<file path="src/rtl/zero_flag_pipe.sv">
// zero_flag_pipe
// Pipelined zero/negative detector with an architectural NZCV flag register.
// It sits at the execute/memory boundary. A WIDTH-bit ALU result is reduced
// through a GROUP-input gate tree. The first level is NOR and every later
// level is AND. PIPE_STAGES register stages are spread across the tree's
// levels, and each stage carries the op's valid, set_flags, N, C and V bits
// beside the partial reduction.
//
// Ports:
//   clk        rising-edge clock
//   reset      asynchronous active-high reset
//   in_valid   op present at the input this cycle
//   data       ALU result to test
//   carry_in   ALU carry-out for this op
//   ovf_in     ALU overflow for this op
//   set_flags  op writes NZCV
//   stall      freeze pipeline and flag register
//   flush      kill all in-flight ops (wins over stall)
//   out_valid  op valid at pipeline tail
//   zero       tail op's data was all zeros (0 when out_valid=0)
//   negative   tail op's data MSB (0 when out_valid=0)
//   flags      committed {N,Z,C,V}
module zero_flag_pipe #(
  parameter int WIDTH       = 64,
  parameter int GROUP       = 4,
  parameter int PIPE_STAGES = 2
) (
  input  logic             clk,
  input  logic             reset,
  input  logic             in_valid,
  input  logic [WIDTH-1:0] data,
  input  logic             carry_in,
  input  logic             ovf_in,
  input  logic             set_flags,
  input  logic             stall,
  input  logic             flush,
  output logic             out_valid,
  output logic             zero,
  output logic             negative,
  output logic [3:0]       flags
);

  // Number of gate levels needed to reduce WIDTH bits to one.
  function automatic int calc_levels(input int w);
    int n;
    int lv;
    n  = w;
    lv = 0;
    while (n > 1) begin
      n  = (n + GROUP - 1) / GROUP;
      lv = lv + 1;
    end
    return lv;
  endfunction

  localparam int LEVELS = calc_levels(WIDTH);

  // Input count of level lvl. lvl_n(LEVELS+1) is 1, the final result.
  function automatic int lvl_n(input int lvl);
    int n;
    n = WIDTH;
    for (int i = 1; i < lvl; i++) begin
      n = (n + GROUP - 1) / GROUP;
    end
    return n;
  endfunction

  // Level whose output stage s registers. The last stage always closes the tree.
  function automatic int cut_level(input int s);
    return (s * LEVELS + PIPE_STAGES - 1) / PIPE_STAGES;
  endfunction

  // Stage registered at the output of level lvl, or 0 if that output is combinational.
  function automatic int stage_at(input int lvl);
    int r;
    r = 0;
    for (int s = 1; s <= PIPE_STAGES; s++) begin
      if (cut_level(s) == lvl) begin
        r = s;
      end
    end
    return r;
  endfunction

  // Bit offsets into the flat level-output and stage-partial vectors.
  function automatic int lvl_off(input int lvl);
    int o;
    o = 0;
    for (int i = 1; i < lvl; i++) begin
      o = o + lvl_n(i + 1);
    end
    return o;
  endfunction

  function automatic int stg_off(input int s);
    int o;
    o = 0;
    for (int i = 1; i < s; i++) begin
      o = o + lvl_n(cut_level(i) + 1);
    end
    return o;
  endfunction

  localparam int LVL_BITS = lvl_off(LEVELS + 1);
  localparam int STG_BITS = stg_off(PIPE_STAGES + 1);
  localparam int TAIL     = PIPE_STAGES - 1;

  logic [LVL_BITS-1:0]    w_lvl_out;
  logic [STG_BITS-1:0]    w_part_d;
  logic [STG_BITS-1:0]    r_part;
  logic [PIPE_STAGES-1:0] w_vld_d, w_sf_d, w_n_d, w_c_d, w_v_d;
  logic [PIPE_STAGES-1:0] r_vld, r_sf, r_n, r_c, r_v;
  logic [3:0]             r_flags;
  logic                   w_commit;

  // Gate tree. Each level draws its inputs from the raw data (level 1), from
  // the stage register that closed the previous level, or straight from the
  // previous level's combinational output.
  for (genvar l = 1; l <= LEVELS; l++) begin : g_lvl
    localparam int   N_IN    = lvl_n(l);
    localparam int   N_OUT   = lvl_n(l + 1);
    localparam int   N_PAD   = N_OUT * GROUP - N_IN;
    localparam int   SRC_STG = stage_at(l - 1);
    // Zero pads are neutral for NOR; one pads are neutral for AND.
    localparam logic PAD_BIT = (l == 1) ? 1'b0 : 1'b1;

    logic [N_IN-1:0]        w_in;
    logic [N_OUT*GROUP-1:0] w_pad;
    logic [N_OUT-1:0]       w_red;

    if (l == 1) begin : g_src_data
      assign w_in = data;
    end else if (SRC_STG > 0) begin : g_src_reg
      assign w_in = r_part[stg_off(SRC_STG) +: N_IN];
    end else begin : g_src_comb
      assign w_in = w_lvl_out[lvl_off(l - 1) +: N_IN];
    end

    if (N_PAD > 0) begin : g_pad
      assign w_pad = {{N_PAD{PAD_BIT}}, w_in};
    end else begin : g_nopad
      assign w_pad = w_in;
    end

    for (genvar g = 0; g < N_OUT; g++) begin : g_gate
      if (l == 1) begin : g_nor
        assign w_red[g] = ~|w_pad[g*GROUP +: GROUP];
      end else begin : g_and
        assign w_red[g] = &w_pad[g*GROUP +: GROUP];
      end
    end

    assign w_lvl_out[lvl_off(l) +: N_OUT] = w_red;
  end

  // Next-state for each stage: stage 1 takes the input op, later stages
  // shift the sideband bits along with the partial results.
  for (genvar s = 1; s <= PIPE_STAGES; s++) begin : g_stg
    localparam int SW = lvl_n(cut_level(s) + 1);

    assign w_part_d[stg_off(s) +: SW] = w_lvl_out[lvl_off(cut_level(s)) +: SW];

    if (s == 1) begin : g_head
      assign w_vld_d[0] = in_valid;
      assign w_sf_d[0]  = set_flags;
      assign w_n_d[0]   = data[WIDTH-1];
      assign w_c_d[0]   = carry_in;
      assign w_v_d[0]   = ovf_in;
    end else begin : g_body
      assign w_vld_d[s-1] = r_vld[s-2];
      assign w_sf_d[s-1]  = r_sf[s-2];
      assign w_n_d[s-1]   = r_n[s-2];
      assign w_c_d[s-1]   = r_c[s-2];
      assign w_v_d[s-1]   = r_v[s-2];
    end
  end

  // Pipeline registers: flush drops valid bits only, stall holds everything.
  always_ff @(posedge clk or posedge reset) begin
    if (reset) begin
      r_vld  <= {PIPE_STAGES{1'b0}};
      r_sf   <= {PIPE_STAGES{1'b0}};
      r_n    <= {PIPE_STAGES{1'b0}};
      r_c    <= {PIPE_STAGES{1'b0}};
      r_v    <= {PIPE_STAGES{1'b0}};
      r_part <= {STG_BITS{1'b0}};
    end else if (flush) begin
      r_vld <= {PIPE_STAGES{1'b0}};
    end else if (!stall) begin
      r_vld  <= w_vld_d;
      r_sf   <= w_sf_d;
      r_n    <= w_n_d;
      r_c    <= w_c_d;
      r_v    <= w_v_d;
      r_part <= w_part_d;
    end
  end

  // Tail outputs are gated by valid so bubbles never show stale payload.
  assign out_valid = r_vld[TAIL];
  assign zero      = r_vld[TAIL] & r_part[STG_BITS-1];
  assign negative  = r_vld[TAIL] & r_n[TAIL];

  assign w_commit = r_vld[TAIL] & r_sf[TAIL] & ~stall & ~flush;

  // Architectural NZCV register. It commits the tail op when the pipeline advances.
  always_ff @(posedge clk or posedge reset) begin
    if (reset) begin
      r_flags <= 4'b0000;
    end else if (w_commit) begin
      r_flags <= {negative, zero, r_c[TAIL], r_v[TAIL]};
    end
  end

  assign flags = r_flags;

endmodule

</file>
<file path="config.mk">
export PLATFORM = asap7
export DESIGN_NAME = zero_flag_pipe
export DESIGN_NICKNAME = d
export VERILOG_FILES = /design/src/rtl/zero_flag_pipe.sv
export SDC_FILE = /design/constraint.sdc
export NUM_CORES = 1
export LEC_CHECK = 0
export BUFFER_PORTS_ARGS = -buffer_cell BUFx4_ASAP7_75t_R
export CAP_MARGIN = 5
export CORE_AREA = 1 1 7.1 7.3
export CORNER = TC
export DETAILED_ROUTE_END_ITERATION = 7
export DIE_AREA = 0 0 8.1 8.3
export PLACE_DENSITY = 0.79
export SYNTH_ARGS = -nofsm -noshare
export SYNTH_HDL_FRONTEND = slang
export SYNTH_SLANG_ARGS = --single-unit
</file>
<file path="constraint.sdc">
# times in ps, capacitances in fF
create_clock -name clk -period 240 [get_ports clk]
set_input_delay 48 -clock clk [delete_from_list [all_inputs] [get_ports clk]]
set_output_delay 48 -clock clk [all_outputs]
set_load 0.5 [all_outputs]
</file>
<file path="asap7_excerpts/config.mk">
# Excerpt of asap7/config.mk
# A value set with ?= is a default, which the design's own settings replace.
export DONT_USE_CELLS          = *x1p*_ASAP7* *xp*_ASAP7*
export DONT_USE_CELLS          += SDF* ICG*
export MIN_ROUTING_LAYER       ?= M2
export MIN_CLK_ROUTING_LAYER   ?= M4
export MAX_ROUTING_LAYER       ?= M7
</file>
<file path="asap7_excerpts/tech.lef">
# Excerpt of asap7/lef/asap7_tech_1x_201209.lef
LAYER M2
  TYPE ROUTING ;
  DIRECTION HORIZONTAL ;
  WIDTH 0.018 ;
  PITCH 0.045 0.036 ;
END M2
LAYER M3
  TYPE ROUTING ;
  DIRECTION VERTICAL ;
  PITCH 0.036 ;
  WIDTH 0.018 ;
END M3
LAYER M4
  TYPE ROUTING ;
  DIRECTION HORIZONTAL ;
  PITCH 0.048 ;
  WIDTH 0.024 ;
END M4
LAYER M5
  TYPE ROUTING ;
  DIRECTION VERTICAL ;
  PITCH 0.048 ;
  WIDTH 0.024 ;
END M5
LAYER M6
  TYPE ROUTING ;
  DIRECTION HORIZONTAL ;
  PITCH 0.064 ;
  WIDTH 0.032 ;
END M6
LAYER M7
  TYPE ROUTING ;
  DIRECTION VERTICAL ;
  PITCH 0.064 ;
  WIDTH 0.032 ;
  TYPE ROUTING ;
  DIRECTION VERTICAL ;
END M7
# Excerpt of asap7/lef/asap7sc7p5t_28_R_1x_220121a.lef
SITE asap7sc7p5t
  CLASS CORE ;
  SIZE 0.054 BY 0.270 ;
END asap7sc7p5t
</file>
<file path="asap7_excerpts/setRC.tcl">
# Excerpt of asap7/setRC.tcl
# kohm/um and fF/um, for estimates until the routed wires are extracted.
set_layer_rc -layer M2 -resistance 4.62311E-02 -capacitance 1.84542E-01
set_layer_rc -layer M3 -resistance 3.63251E-02 -capacitance 1.53955E-01
set_layer_rc -layer M4 -resistance 2.03083E-02 -capacitance 1.89434E-01
set_layer_rc -layer M5 -resistance 1.93005E-02 -capacitance 1.71593E-01
set_layer_rc -layer M6 -resistance 1.18619E-02 -capacitance 1.76146E-01
set_layer_rc -layer M7 -resistance 1.25311E-02 -capacitance 1.47030E-01
set_wire_rc -signal -resistance 3.23151E-02 -capacitance 1.73323E-01
set_wire_rc -clock -resistance 5.13971E-02 -capacitance 1.44549E-01
</file>
<file path="asap7_excerpts/cells.lib">
/* Excerpt of the cell library that the flow read, with its values unchanged. Cells: for some kinds
   of gate, the type with the most total area after synthesis (run 1). It also covers part of the
   worst setup path after layout (run 1). Delay tables are given for some arcs of that path, cut to
   the rows and columns near its slews and loads. Units and nominal conditions, the same in each
   file, are given once. Everything else is left out. */
/* asap7/lib/NLDM/asap7sc7p5t_INVBUF_RVT_TT_nldm_220122.lib.gz */
library (asap7sc7p5t_INVBUF_RVT_TT_nldm_211120) {
  delay_model : table_lookup;
  capacitive_load_unit (1,ff);
  leakage_power_unit : "1pW";
  time_unit : "1ps";
  voltage_unit : "1V";
  nom_temperature : 25;
  nom_voltage : 0.7;
  operating_conditions (PVT_0P7V_25C) {
    process : 1;
    temperature : 25;
    voltage : 0.7;
  }
  lu_table_template (delay_template_7x7_x1) {
    variable_1 : input_net_transition;
    variable_2 : total_output_net_capacitance;
  }
  cell (BUFx3_ASAP7_75t_R) {
    area : 0.08748;
    pin (Y) {
      direction : output;
      function : "A";
      max_capacitance : 92.16;
      timing () {
        related_pin : "A";
        timing_sense : positive_unate;
        timing_type : combinational;
        cell_fall (delay_template_7x7_x1) {
          index_1 ("20, 40");
          index_2 ("1.44, 2.88, 5.76");
          values ( \
            "22.0225, 24.2364, 27.9728", \
            "28.2286, 30.5576, 34.4179" \
          );
        }
      }
    }
    pin (A) {
      direction : input;
      capacitance : 0.62959;
    }
  }
  cell (BUFx4_ASAP7_75t_R) {
    area : 0.10206;
    pin (Y) {
      direction : output;
      function : "A";
      max_capacitance : 184.32;
      timing () {
        related_pin : "A";
        timing_sense : positive_unate;
        timing_type : combinational;
        cell_rise (delay_template_7x7_x1) {
          index_1 ("10, 20, 40");
          index_2 ("2.88, 5.76");
          values ( \
            "25.4088, 29.4016", \
            "28.9771, 32.7854", \
            "35.6106, 39.4194" \
          );
        }
      }
    }
    pin (A) {
      direction : input;
      capacitance : 0.538751;
    }
  }
}
/* asap7/lib/NLDM/asap7sc7p5t_OA_RVT_TT_nldm_211120.lib.gz */
library (asap7sc7p5t_OA_RVT_TT_nldm_211120) {
  cell (OA21x2_ASAP7_75t_R) {
    area : 0.10206;
    leakage_power () {
      value : 177.822;
    }
    pin (Y) {
      direction : output;
      function : "(A1 * B) + (A2 * B)";
      max_capacitance : 92.16;
    }
    pin (A1) {
      direction : input;
      capacitance : 0.554684;
    }
    pin (A2) {
      direction : input;
      capacitance : 0.584891;
    }
    pin (B) {
      direction : input;
      capacitance : 0.572654;
    }
  }
}
/* asap7/lib/NLDM/asap7sc7p5t_SEQ_RVT_TT_nldm_220123.lib */
library (asap7sc7p5t_SEQ_RVT_TT_nldm_220123) {
  lu_table_template (delay_template_7x7) {
    variable_1 : input_net_transition;
    variable_2 : total_output_net_capacitance;
  }
  cell (DFFASRHQNx1_ASAP7_75t_R) {
    area : 0.37908;
    leakage_power () {
      value : 288.555;
    }
    pin (QN) {
      direction : output;
      function : "IQN";
      max_capacitance : 46.08;
      timing () {
        related_pin : "CLK";
        timing_sense : non_unate;
        timing_type : rising_edge;
        cell_fall (delay_template_7x7) {
          index_1 ("20, 40");
          index_2 ("0.72, 1.44, 2.88, 5.76");
          values ( \
            "57.3852, 63.2169, 72.3062, 85.7377", \
            "63.0432, 68.8819, 77.9739, 91.4094" \
          );
        }
      }
    }
    pin (CLK) {
      direction : input;
      capacitance : 0.462899;
    }
    pin (D) {
      direction : input;
      capacitance : 0.561679;
    }
    pin (RESETN) {
      direction : input;
      capacitance : 0.73979;
    }
    pin (SETN) {
      direction : input;
      capacitance : 1.07945;
    }
    ff (IQN,IQNN) {
      clear : "!SETN";
      clocked_on : "CLK";
      next_state : "!D";
      preset : "!RESETN";
    }
  }
}
/* asap7/lib/NLDM/asap7sc7p5t_SIMPLE_RVT_TT_nldm_211120.lib.gz */
library (asap7sc7p5t_SIMPLE_RVT_TT_nldm_211120) {
  lu_table_template (delay_template_7x7_x1) {
    variable_1 : input_net_transition;
    variable_2 : total_output_net_capacitance;
  }
  cell (NAND2x1_ASAP7_75t_R) {
    area : 0.08748;
    leakage_power () {
      value : 91.2355;
    }
    pin (Y) {
      direction : output;
      function : "(!A) + (!B)";
      max_capacitance : 46.08;
    }
    pin (A) {
      direction : input;
      capacitance : 0.990183;
    }
    pin (B) {
      direction : input;
      capacitance : 0.990331;
    }
  }
  cell (NOR2x1_ASAP7_75t_R) {
    area : 0.08748;
    leakage_power () {
      value : 82.0628;
    }
    pin (Y) {
      direction : output;
      function : "(!A * !B)";
      max_capacitance : 46.08;
      timing () {
        related_pin : "A";
        timing_sense : negative_unate;
        timing_type : combinational;
        cell_rise (delay_template_7x7_x1) {
          index_1 ("10, 20, 40");
          index_2 ("0.72, 1.44");
          values ( \
            "11.0345, 13.9278", \
            "13.4771, 16.6966", \
            "16.7342, 20.6124" \
          );
        }
      }
    }
    pin (A) {
      direction : input;
      capacitance : 1.00136;
    }
    pin (B) {
      direction : input;
      capacitance : 1.01718;
    }
  }
  cell (OR4x1_ASAP7_75t_R) {
    area : 0.10206;
    leakage_power () {
      value : 88.8269;
    }
    pin (Y) {
      direction : output;
      function : "(A) + (B) + (C) + (D)";
      max_capacitance : 46.08;
    }
    pin (A) {
      direction : input;
      capacitance : 0.596175;
    }
    pin (B) {
      direction : input;
      capacitance : 0.551855;
    }
    pin (C) {
      direction : input;
      capacitance : 0.547777;
    }
    pin (D) {
      direction : input;
      capacitance : 0.567232;
    }
  }
}
</file>
======== Word level (Yosys, flattened, before mapping) ========
Cells that the tools add are included.
word-level totals
  bits in registers ....................... 19
  output and inout port bits .............. 7
  word-level logic and storage cells ...... 55
operators by class
  muxes and demuxes ....................... 2
  equal/unequal tests ..................... 1
  bitwise gates (word level) .............. 7
  reductions and logical operators ........ 38
operator list
  cell                  number
  $reduce_or A4 Y1      16
  $reduce_and A4 Y1     5
  $logic_not A1 Y1      16
  $and A1 B1 Y1         5
  $mux W2               2
  $ne A2 B1 Y1 const B  1
  $not A1 Y1            2
  $reduce_and A2 Y1     1

======== Longest topological paths before layout ========
Gate-level depths: netlist (run 1).
  word-level depth ........................ 3
  gate-level depth with buffers ........... 4
  mapped depth without buffers ............ 3

======== Worst setup path after synthesis (run 1) ========
Ideal clock, no wire load.
  path kind ............................... reg2reg
  from .................................... reg r_vld[1]
  to ...................................... reg r_flags[0], in the netlist flags[0]
  arrival time ............................ 182.1 ps
  buffers on the path ..................... 1
  path slack .............................. 39.1 ps
  cell stages (with the launch flop) ...... 5
  library setup time ...................... 18.8 ps
  period minus slack after synthesis ...... 200.9 ps
  cells stage by stage .................... DFFASRHQNx1 > OR4x2 > BUFx3 > NAND2x1 > OA21x2
on the way
  word-level cells in the longest chain between the ends .. 3
RTL lines
  element                     line  RTL
  start: declaration          112   logic [PIPE_STAGES-1:0] r_vld, r_sf, r_n, r_c, r_v;
  start signal: assignment    181   r_vld <= {PIPE_STAGES{1'b0}};
  start signal: assignment    188   r_vld <= {PIPE_STAGES{1'b0}};
  start signal: assignment    190   r_vld <= w_vld_d;
  $and A1 B1 Y1 (3 in a row)  204   assign w_commit = r_vld[TAIL] & r_sf[TAIL] & ~stall & ~flush;
  end signal: assignment      211   r_flags <= {negative, zero, r_c[TAIL], r_v[TAIL]};
  end: declaration            113   logic [3:0] r_flags;
Every way passes these cells.
A chain may end at the register's enable or synchronous reset.

======== Worst setup path after layout (run 1) ========
  from .................................... reg r_vld[1]
  to ...................................... out zero
on the way
  word-level cells in the longest chain between the ends .. 1
RTL lines
  element           line  RTL
  $and A1 B1 Y1     201   assign zero = r_vld[TAIL] & r_part[STG_BITS-1];
  end: declaration  38    output logic zero,
Every way passes these cells.

======== The excerpt's cells in the synthesized netlist (run 1) ========
cells by type
  cell              number  area (µm²)
  DFFASRHQNx1       19      7.203
  OR4x1             15      1.531
  OA21x2            12      1.225
  NAND2x1           12      1.050
  NOR2x1            12      1.050
  BUFx3             2       0.175
  other types (13)  30      2.741
  total             102     14.974

======== Worst setup path after layout (run 1), arc by arc ========
Loads are pin plus wire capacitance. Wire resistance can move a delay away from a plain table lookup.
launch
  path kind ............................... reg2out
  launch clock arrival .................... 46.5 ps
arc by arc
  cell         timing arc  edge in and out  input wire delay (ps)  slew at the input (ps)  fanout  output load (fF)  arc delay (ps)
  DFFASRHQNx1  CLK -> QN   rise -> fall     0.0                    34.8                    2       1.74              69.2
  BUFx3        A -> Y      fall -> fall     0.3                    30.4                    4       3.89              28.7
  NOR2x1       A -> Y      fall -> rise     0.4                    14.3                    1       0.58              11.5
  BUFx4        A -> Y      rise -> rise     0.0                    17.3                    1       0.63              25.0
at the end point
  arrival time ............................ 181.6 ps
  data required time ...................... 192.0 ps
  path slack .............................. 10.4 ps

==> results by group, run 1 <==
Detailed routing
  • Initial DRC Count: 31
  • Post-Route WL: 376 um
  • Via density: ~5.1
  • Wire length per cell: 1.52 um
  • DRT Pass-1 Iters: 2
  • Routed Antenna Nets: 0
  • Number of vias in the routed layout: 1274
  • Drt drc: 0

Worst setup path
  • R2R setup slack: roughly 50 ps
  • Worst r2r path cells: 3
  • Arrival @ worst endpoint: between 150 and 200 ps
  • Worst Setup SP: r_vld[1]
  • Reg2reg start: r_sf[1]
  • Worst reg2reg endpoint: flags[3]
  • Required time of the critical path: 192 ps
  • CP endpoint kind: output port
  • Max FO, Critical Path: 4
  • Critical path type: reg2out
  • Crit path launch type: register

Yosys
  • Sequential-to-total area share from yosys stat: between 40% and 50%
  • Synth top area cells: DFFASRHQNx1 (48%), OR4x1 (10%), OA21x2 (8.2%), NAND2x1 (7.0%), NOR2x1 (7.0%)
  • Synthesized area per cell: 0.147 um^2
  • Cell count after synthesis: between 100 and 150
  • #FFs+latches synth: 19
  • Post-synth cell types: 19
  • Area leader, netlist: DFFASRHQNx1
  • Post-Syn Area: 15.0 um^2
  • YS warnings: 1
  • Yosys top cell area share: approximately 48%

Clocking
  • H-tree depth: 1
  • TritonCTS Buffers: 3
  • CTS tree: done
  • Clock Path Buffers: 2
  • Postcts setup bufs: 0
  • CTS Hold Bufs: 0
  • # clock sinks: 19
  • Cts repair resizes: 0
  • Worst-path clk slew: 35 ps
  • Worst-Skew Late Latency: ~47 ps
  • Root Driver: BUFx2

Floorplan
  • CORE AREA: roughly 38 um^2
  • Row count: 23
  • Die Ht: 8.30 um
  • Die area: 67.2 um^2
  • IO Count: 79
  • Initial core utilization: 39.9%
  • Die width: slightly above 8 um

STA
  • Slew Viols, Final: 0
  • RSZ-0062 raised after global routing: false
  • Min Tclk post-route: 230 ps
  • Fmax: between 4000 and 5000 MHz
  • Number of setup violations in the final report: 0
  • Worst Max-Slew Pin Slew: approximately 160 ps
  • Final worst-path cycle share: about 96%
  • Post-Route Setup TNS: 0 ps
  • Clk_skew: around 3.8 ps
  • Rel. slew slack: 51.0%
  • Hold Vio Cnt, Final: 0

Global routing
  • Vias in the first global route: between 1000 and 1500
  • First-pass GRT wire length: about 620 um
  • Largest net degree at the start of global routing: 20
  • All-layer global routing usage: 7.33%
  • Remaining Overflow, GRT: 0

Layout
  • Area of the multi-input gates: just under 7 um^2
  • Share of layout cells above drive strength 1: a little over half
  • Syn-to-layout area delta: 69.0%
  • Seq. cell area: 7.20 um^2
  • Diodes inserted: 0
  • Nets: 275
  • # fillers: roughly 200
  • Non-filler cells, final: 248

Min path
  • Hold Crit Depth: 2
  • Hold endpoint: r_v[0]
  • Worst Hold Class: in2reg
  • Min-delay src: ovf_in

Placement
  • I/O Buffers: a little under 80
  • Post-detail-place hpwl: between 300 and 400 um
  • Placed Cells: 244
  • Final Wtd Congestion: approximately 0.6

Pwr
  • Pleak: 19.6 nW
  • Max VDD drop: approximately 3.3 mV
  • Power per cell area: roughly 8600 mW/mm^2

Job
  • Max-Cap Viols: 0

Run status
  • Status: finished, final reports clean
==> cell usage after synthesis <==
cell         instances
OA21x2              12
OA211x2              1
OR4x2                1
AO31x2               3
NAND2x1             12
OR5x1                2
BUFx3                2
OAI21x1              1
BUFx6f               1
OR2x2                1
TIEHIx1              1
AND2x2               3
AOI21x1              1
DFFASRHQNx1         19
OR4x1               15
OR3x1                1
OAI22x1              1
INVx1               13
NOR2x1              12
==> registers in the layout, indices dropped and copies added (netlist names) <==
name	count
r_part	5
flags	4
r_c	2
r_n	2
r_sf	2
r_v	2
r_vld	2
==> how the worst max path moves through the flow <==
stage / end / slack [ps] / cells past startpoint
after floorplan: flags[0] / 39 / 4
after global placement: r_part[3] / 36 / 4
after detailed placement: r_part[3] / 35 / 4
after CTS: zero / 8 / 3
after global routing: zero / 3 / 3
final: zero / 10 / 3
==> worst max-delay path, cell delays in order (launching register included) <==
cell and delay (ps):
DFFASRHQNx1 69, BUFx3 29, NOR2x1 11, BUFx4 25
==> per-layer routing <==
layer	track usage (%)	up-vias	wire [um]	share of wire (%)
M5	2.04	0	12	3.2
M4	8.90	14	89	24
M3	13.2	104	156	41
M1	-	532	-	-
M6	0	0	0	0
M2	12.5	624	118	31
M7	0	-	0	0
==> layout make-up <==
type                    instances  share of cell area [%]
flip-flops and latches         19                    28.5
well taps                      46                    5.30
repair buffers                 81                    32.5
multi-input cells              66                    27.0
clock buffers                   3                   0.864
tie cells                      19                    3.28
inverters                      13                    2.25
clock inverters                 1                   0.346
==> cell families (layout without fill, tap and decap cells) <==
| kind of cell | count (synthesis) | after routing | synth area share (%) |
|---|---|---|---|
| other | 1 | 19 | 0.292 |
| AO/OA/AOI/OAI | 19 | 19 | 16.2 |
| flip-flops | 19 | 19 | 48.1 |
| buffers and inverters | 16 | 98 | 5.94 |
| AND/OR/NAND/NOR | 47 | 47 | 29.5 |
==> placed cells by master, fill, tap and decap left out, types with 2 or more instances in the layout <==
master | netlist | layout
NOR2x1 | 12 | 12
OR4x1 | 15 | 15
INVx1 | 13 | 13
BUFx2 | 0 | 3
OA21x2 | 12 | 12
TIEHIx1 | 1 | 19
NAND2x1 | 12 | 12
DFFASRHQNx1 | 19 | 19
OR5x1 | 2 | 2
BUFx3 | 2 | 3
AND2x2 | 3 | 3
AO31x2 | 3 | 3
BUFx4 | 0 | 78
==> report_power, final <==
part	switching, mW	internal, mW
registers	0.00801	0.0878
logic	0.0239	0.0526
clock network	0.0311	0.0150
==> per-stage QoR <==
stage	total power [mW]	setup slack, ps	util [%]	cell area (um^2)	hold WS, ps
2_1_floorplan	0.130	39.1	-	15.8	54.0
3_3_place_gp	0.173	35.5	66.6	25.0	57.0
3_5_place_dp	0.175	35.0	66.6	25.0	58.7
4_1_cts	0.220	8.20	67.4	25.3	22.8
5_1_grt	0.225	3.01	67.4	25.3	21.4
6_report	0.218	10.4	67.4	25.3	24.3
Power figures use the tool's default switching activity.
==> run 2: changes to the inputs <==
- CORE_AREA: 1 1 7.1 7.3 -> 1 1 8.2 6.3
- DIE_AREA: 0 0 8.1 8.3 -> 0 0 9.2 7.3
- PLACE_DENSITY: 0.79 -> 0.8
==> results by group, run 2 (synthesis results as in run 1) <==
Run status
  • Status: finished, final reports clean

STA
  • Number of setup violations in the final report: 0 (unchanged)
  • Slew Viols, Final: 0 (unchanged)
  • Hold Vio Cnt, Final: 0 (unchanged)
  • Final Hold Slack: 24.8 ps (+0.533 ps)
  • Rel. slew slack: 50.0% (-0.96 points)
  • Setup WS post-layout: 12.7 ps (+2.36 ps)
  • Worst Max-Slew Pin Slew: 160 ps (+3.06 ps)
  • Post-Route Setup TNS: 0 ps (unchanged)
  • Clk_skew: 4.43 ps (+0.596 ps)
  • Min Tclk post-route: 227 ps (-2.36 ps)
  • Final worst-path cycle share: 94.7% (-0.98 points)
  • RSZ-0062 raised after global routing: false
  • Fmax: 4400 MHz (+1.0%)

Worst setup path
  • Required time of the critical path: 192 ps (about the same)
  • Crit path launch type: register
  • Reg2reg start: r_sf[1]
  • CP endpoint kind: output port
  • Arrival @ worst endpoint: 179 ps (-2 ps)
  • Worst reg2reg endpoint: flags[0]
  • Max FO, Critical Path: 4 (unchanged)
  • Critical path type: reg2out
  • Worst r2r path cells: 3 (unchanged)
  • R2R setup slack: 51 ps (about the same)

Detailed routing
  • Number of vias in the routed layout: 1327 (+4.2%)
  • WL M2: 117 um (-0.85%)
  • Wire length per cell: 1.53 um (+1.1%)
  • DR WL M3: 140 um (-10%)
  • Drt drc: 0 (unchanged)
  • M4 Routed Length: 87 um (-2.2%)
  • Post-Route WL: 368 um (-2.1%)
  • Via density: 5.53 (+7.6%)
  • Initial DRC Count: 12 (-61%)
  • DRT Pass-1 Iters: 2 (unchanged)
  • Routed Antenna Nets: 0 (unchanged)

Layout
  • Final Instance Area: 25.2 um^2 (-0.46%)
  • Syn-to-layout area delta: 68.3%
  • # fillers: 187 (-7.0%)
  • Largest Register: r_part
  • Nets: 275 (unchanged)
  • Seq. cell area: 7.20 um^2 (unchanged)
  • Non-filler cells, final: 240 (-3.2%)
  • Commonest non-fill, non-tap cells in the layout: BUFx4 (78), DFFASRHQNx1 (19), TIEHIx1 (19)
  • Area of the multi-input gates: 6.84 um^2 (unchanged)
  • Number of flip-flops in the largest register: 5 (unchanged)
  • Commonest non-fill, non-tap cell in the layout: BUFx4
  • Diodes inserted: 0 (unchanged)
  • Share of layout cells above drive strength 1: 52.5% (unchanged)
  • Util after Layout: 68.9% (+1.5 points)

Floorplan
  • IO Count: 79 (unchanged)
  • CORE AREA: 36.6 um^2 (-2.6%)
  • Die Ht: 7.30 um (-12%)
  • Initial core utilization: 40.9% (+1.1 points)
  • Die area: 67.2 um^2 (-0.10%)
  • Row count: 19 (-17%)
  • Die width: 9.20 um (+14%)

Clocking
  • TritonCTS Buffers: 3 (unchanged)
  • Postcts setup bufs: 0 (unchanged)
  • CTS tree: done
  • Root Driver: BUFx2
  • Cts repair resizes: 0 (unchanged)
  • Worst-path clk slew: 34 ps (about the same)
  • # clock sinks: 19 (unchanged)
  • Clock Path Buffers: 2 (unchanged)
  • H-tree depth: 1 (unchanged)
  • CTS Hold Bufs: 0 (unchanged)
  • Worst-Skew Late Latency: 47 ps (about the same)

Global routing
  • Remaining Overflow, GRT: 0 (unchanged)
  • All-layer global routing usage: 7.21% (-0.12 points)
  • Largest net degree at the start of global routing: 20 (unchanged)
  • Vias in the first global route: 1457 (+4.2%)
  • First-pass GRT wire length: 612 um (-1.4%)

Placement
  • Placed Cells: 236 (-3.3%)
  • I/O Buffers: 78 (unchanged)
  • Area after DPL: 24.8 um^2 (-0.93%)
  • Post-detail-place hpwl: 330 um (-3.7%)
  • Final Wtd Congestion: 0.568 (-4.9%)
  • Setup WS pre-CTS: 34.3 ps (-0.740 ps)

Pwr
  • Reg power frac: 41.3% (-2.6 points)
  • Combinational power share: 33.0% (-2.0 points)
  • Pleak: 19.8 nW (+1.0%)
  • Power Internal: 0.171 mW (+9.9%)
  • Clock share of power: 25.7% (+4.6 points)
  • Power per cell area: 9200 mW/mm^2 (+6.7%)
  • Switching power: 0.0611 mW (-2.9%)
  • Max VDD drop: 2.69 mV (-18%)
  • Design Power: 0.232 mW (+6.2%)
  • Sw Share: 26.3% (-2.5 points)

Min path
  • Min-delay src: carry_in
  • Hold endpoint: r_c[0]
  • Worst Hold Class: in2reg
  • Hold Crit Depth: 2 (unchanged)

Job
  • Max-Cap Viols: 0 (unchanged)
-- run 2: cell count changes in the layout (fill, tap and decap cells not counted) --
cell	delta
BUFx10	+1
INVx4	-1
-- run 2: how the worst max path moves through the flow --
stage | start | cells after the start | to | slack, ps
final | r_vld[1] | 3 | zero | 13
after global routing | r_vld[1] | 3 | zero | 5
after CTS | r_vld[1] | 3 | zero | 11
after detailed placement | stall | 4 | r_part[3] | 34
after global placement | stall | 4 | r_part[3] | 36
after floorplan | r_vld[1] | 4 | flags[0] | 39
-- run 2: layer usage --
metal,global-route usage (%),share of wire (%)
M2,12.6,32
M3,12.4,38
M4,8.05,24
M5,3.11,6.3
M6,0,0
M7,0,0
-- run 2: cell type report --
class	count	share of cell area [%]
inverter	13	2.26
sequential	19	28.6
tap	38	4.40
timing repair buffer	81	32.6
clock buffer	4	1.68
multi-input combinational	66	27.1
tie	19	3.30
-- run 2: critical path, stage by stage, from the launching register on --
cell,delay (ps)
DFFASRHQNx1,68
BUFx3,28
NOR2x1,12
BUFx4,25
-- run 2: power groups by stage --
| stage | logic (mW) | registers (mW) | clock network (mW) |
|---|---|---|---|
| 2_1_floorplan | 0.0324 | 0.0975 | 0 |
| 5_1_grt | 0.0801 | 0.0964 | 0.0629 |
| 3_3_place_gp | 0.0756 | 0.0980 | 0 |
| 6_report | 0.0765 | 0.0957 | 0.0597 |
| 3_5_place_dp | 0.0767 | 0.0983 | 0 |
| 4_1_cts | 0.0770 | 0.0958 | 0.0607 |
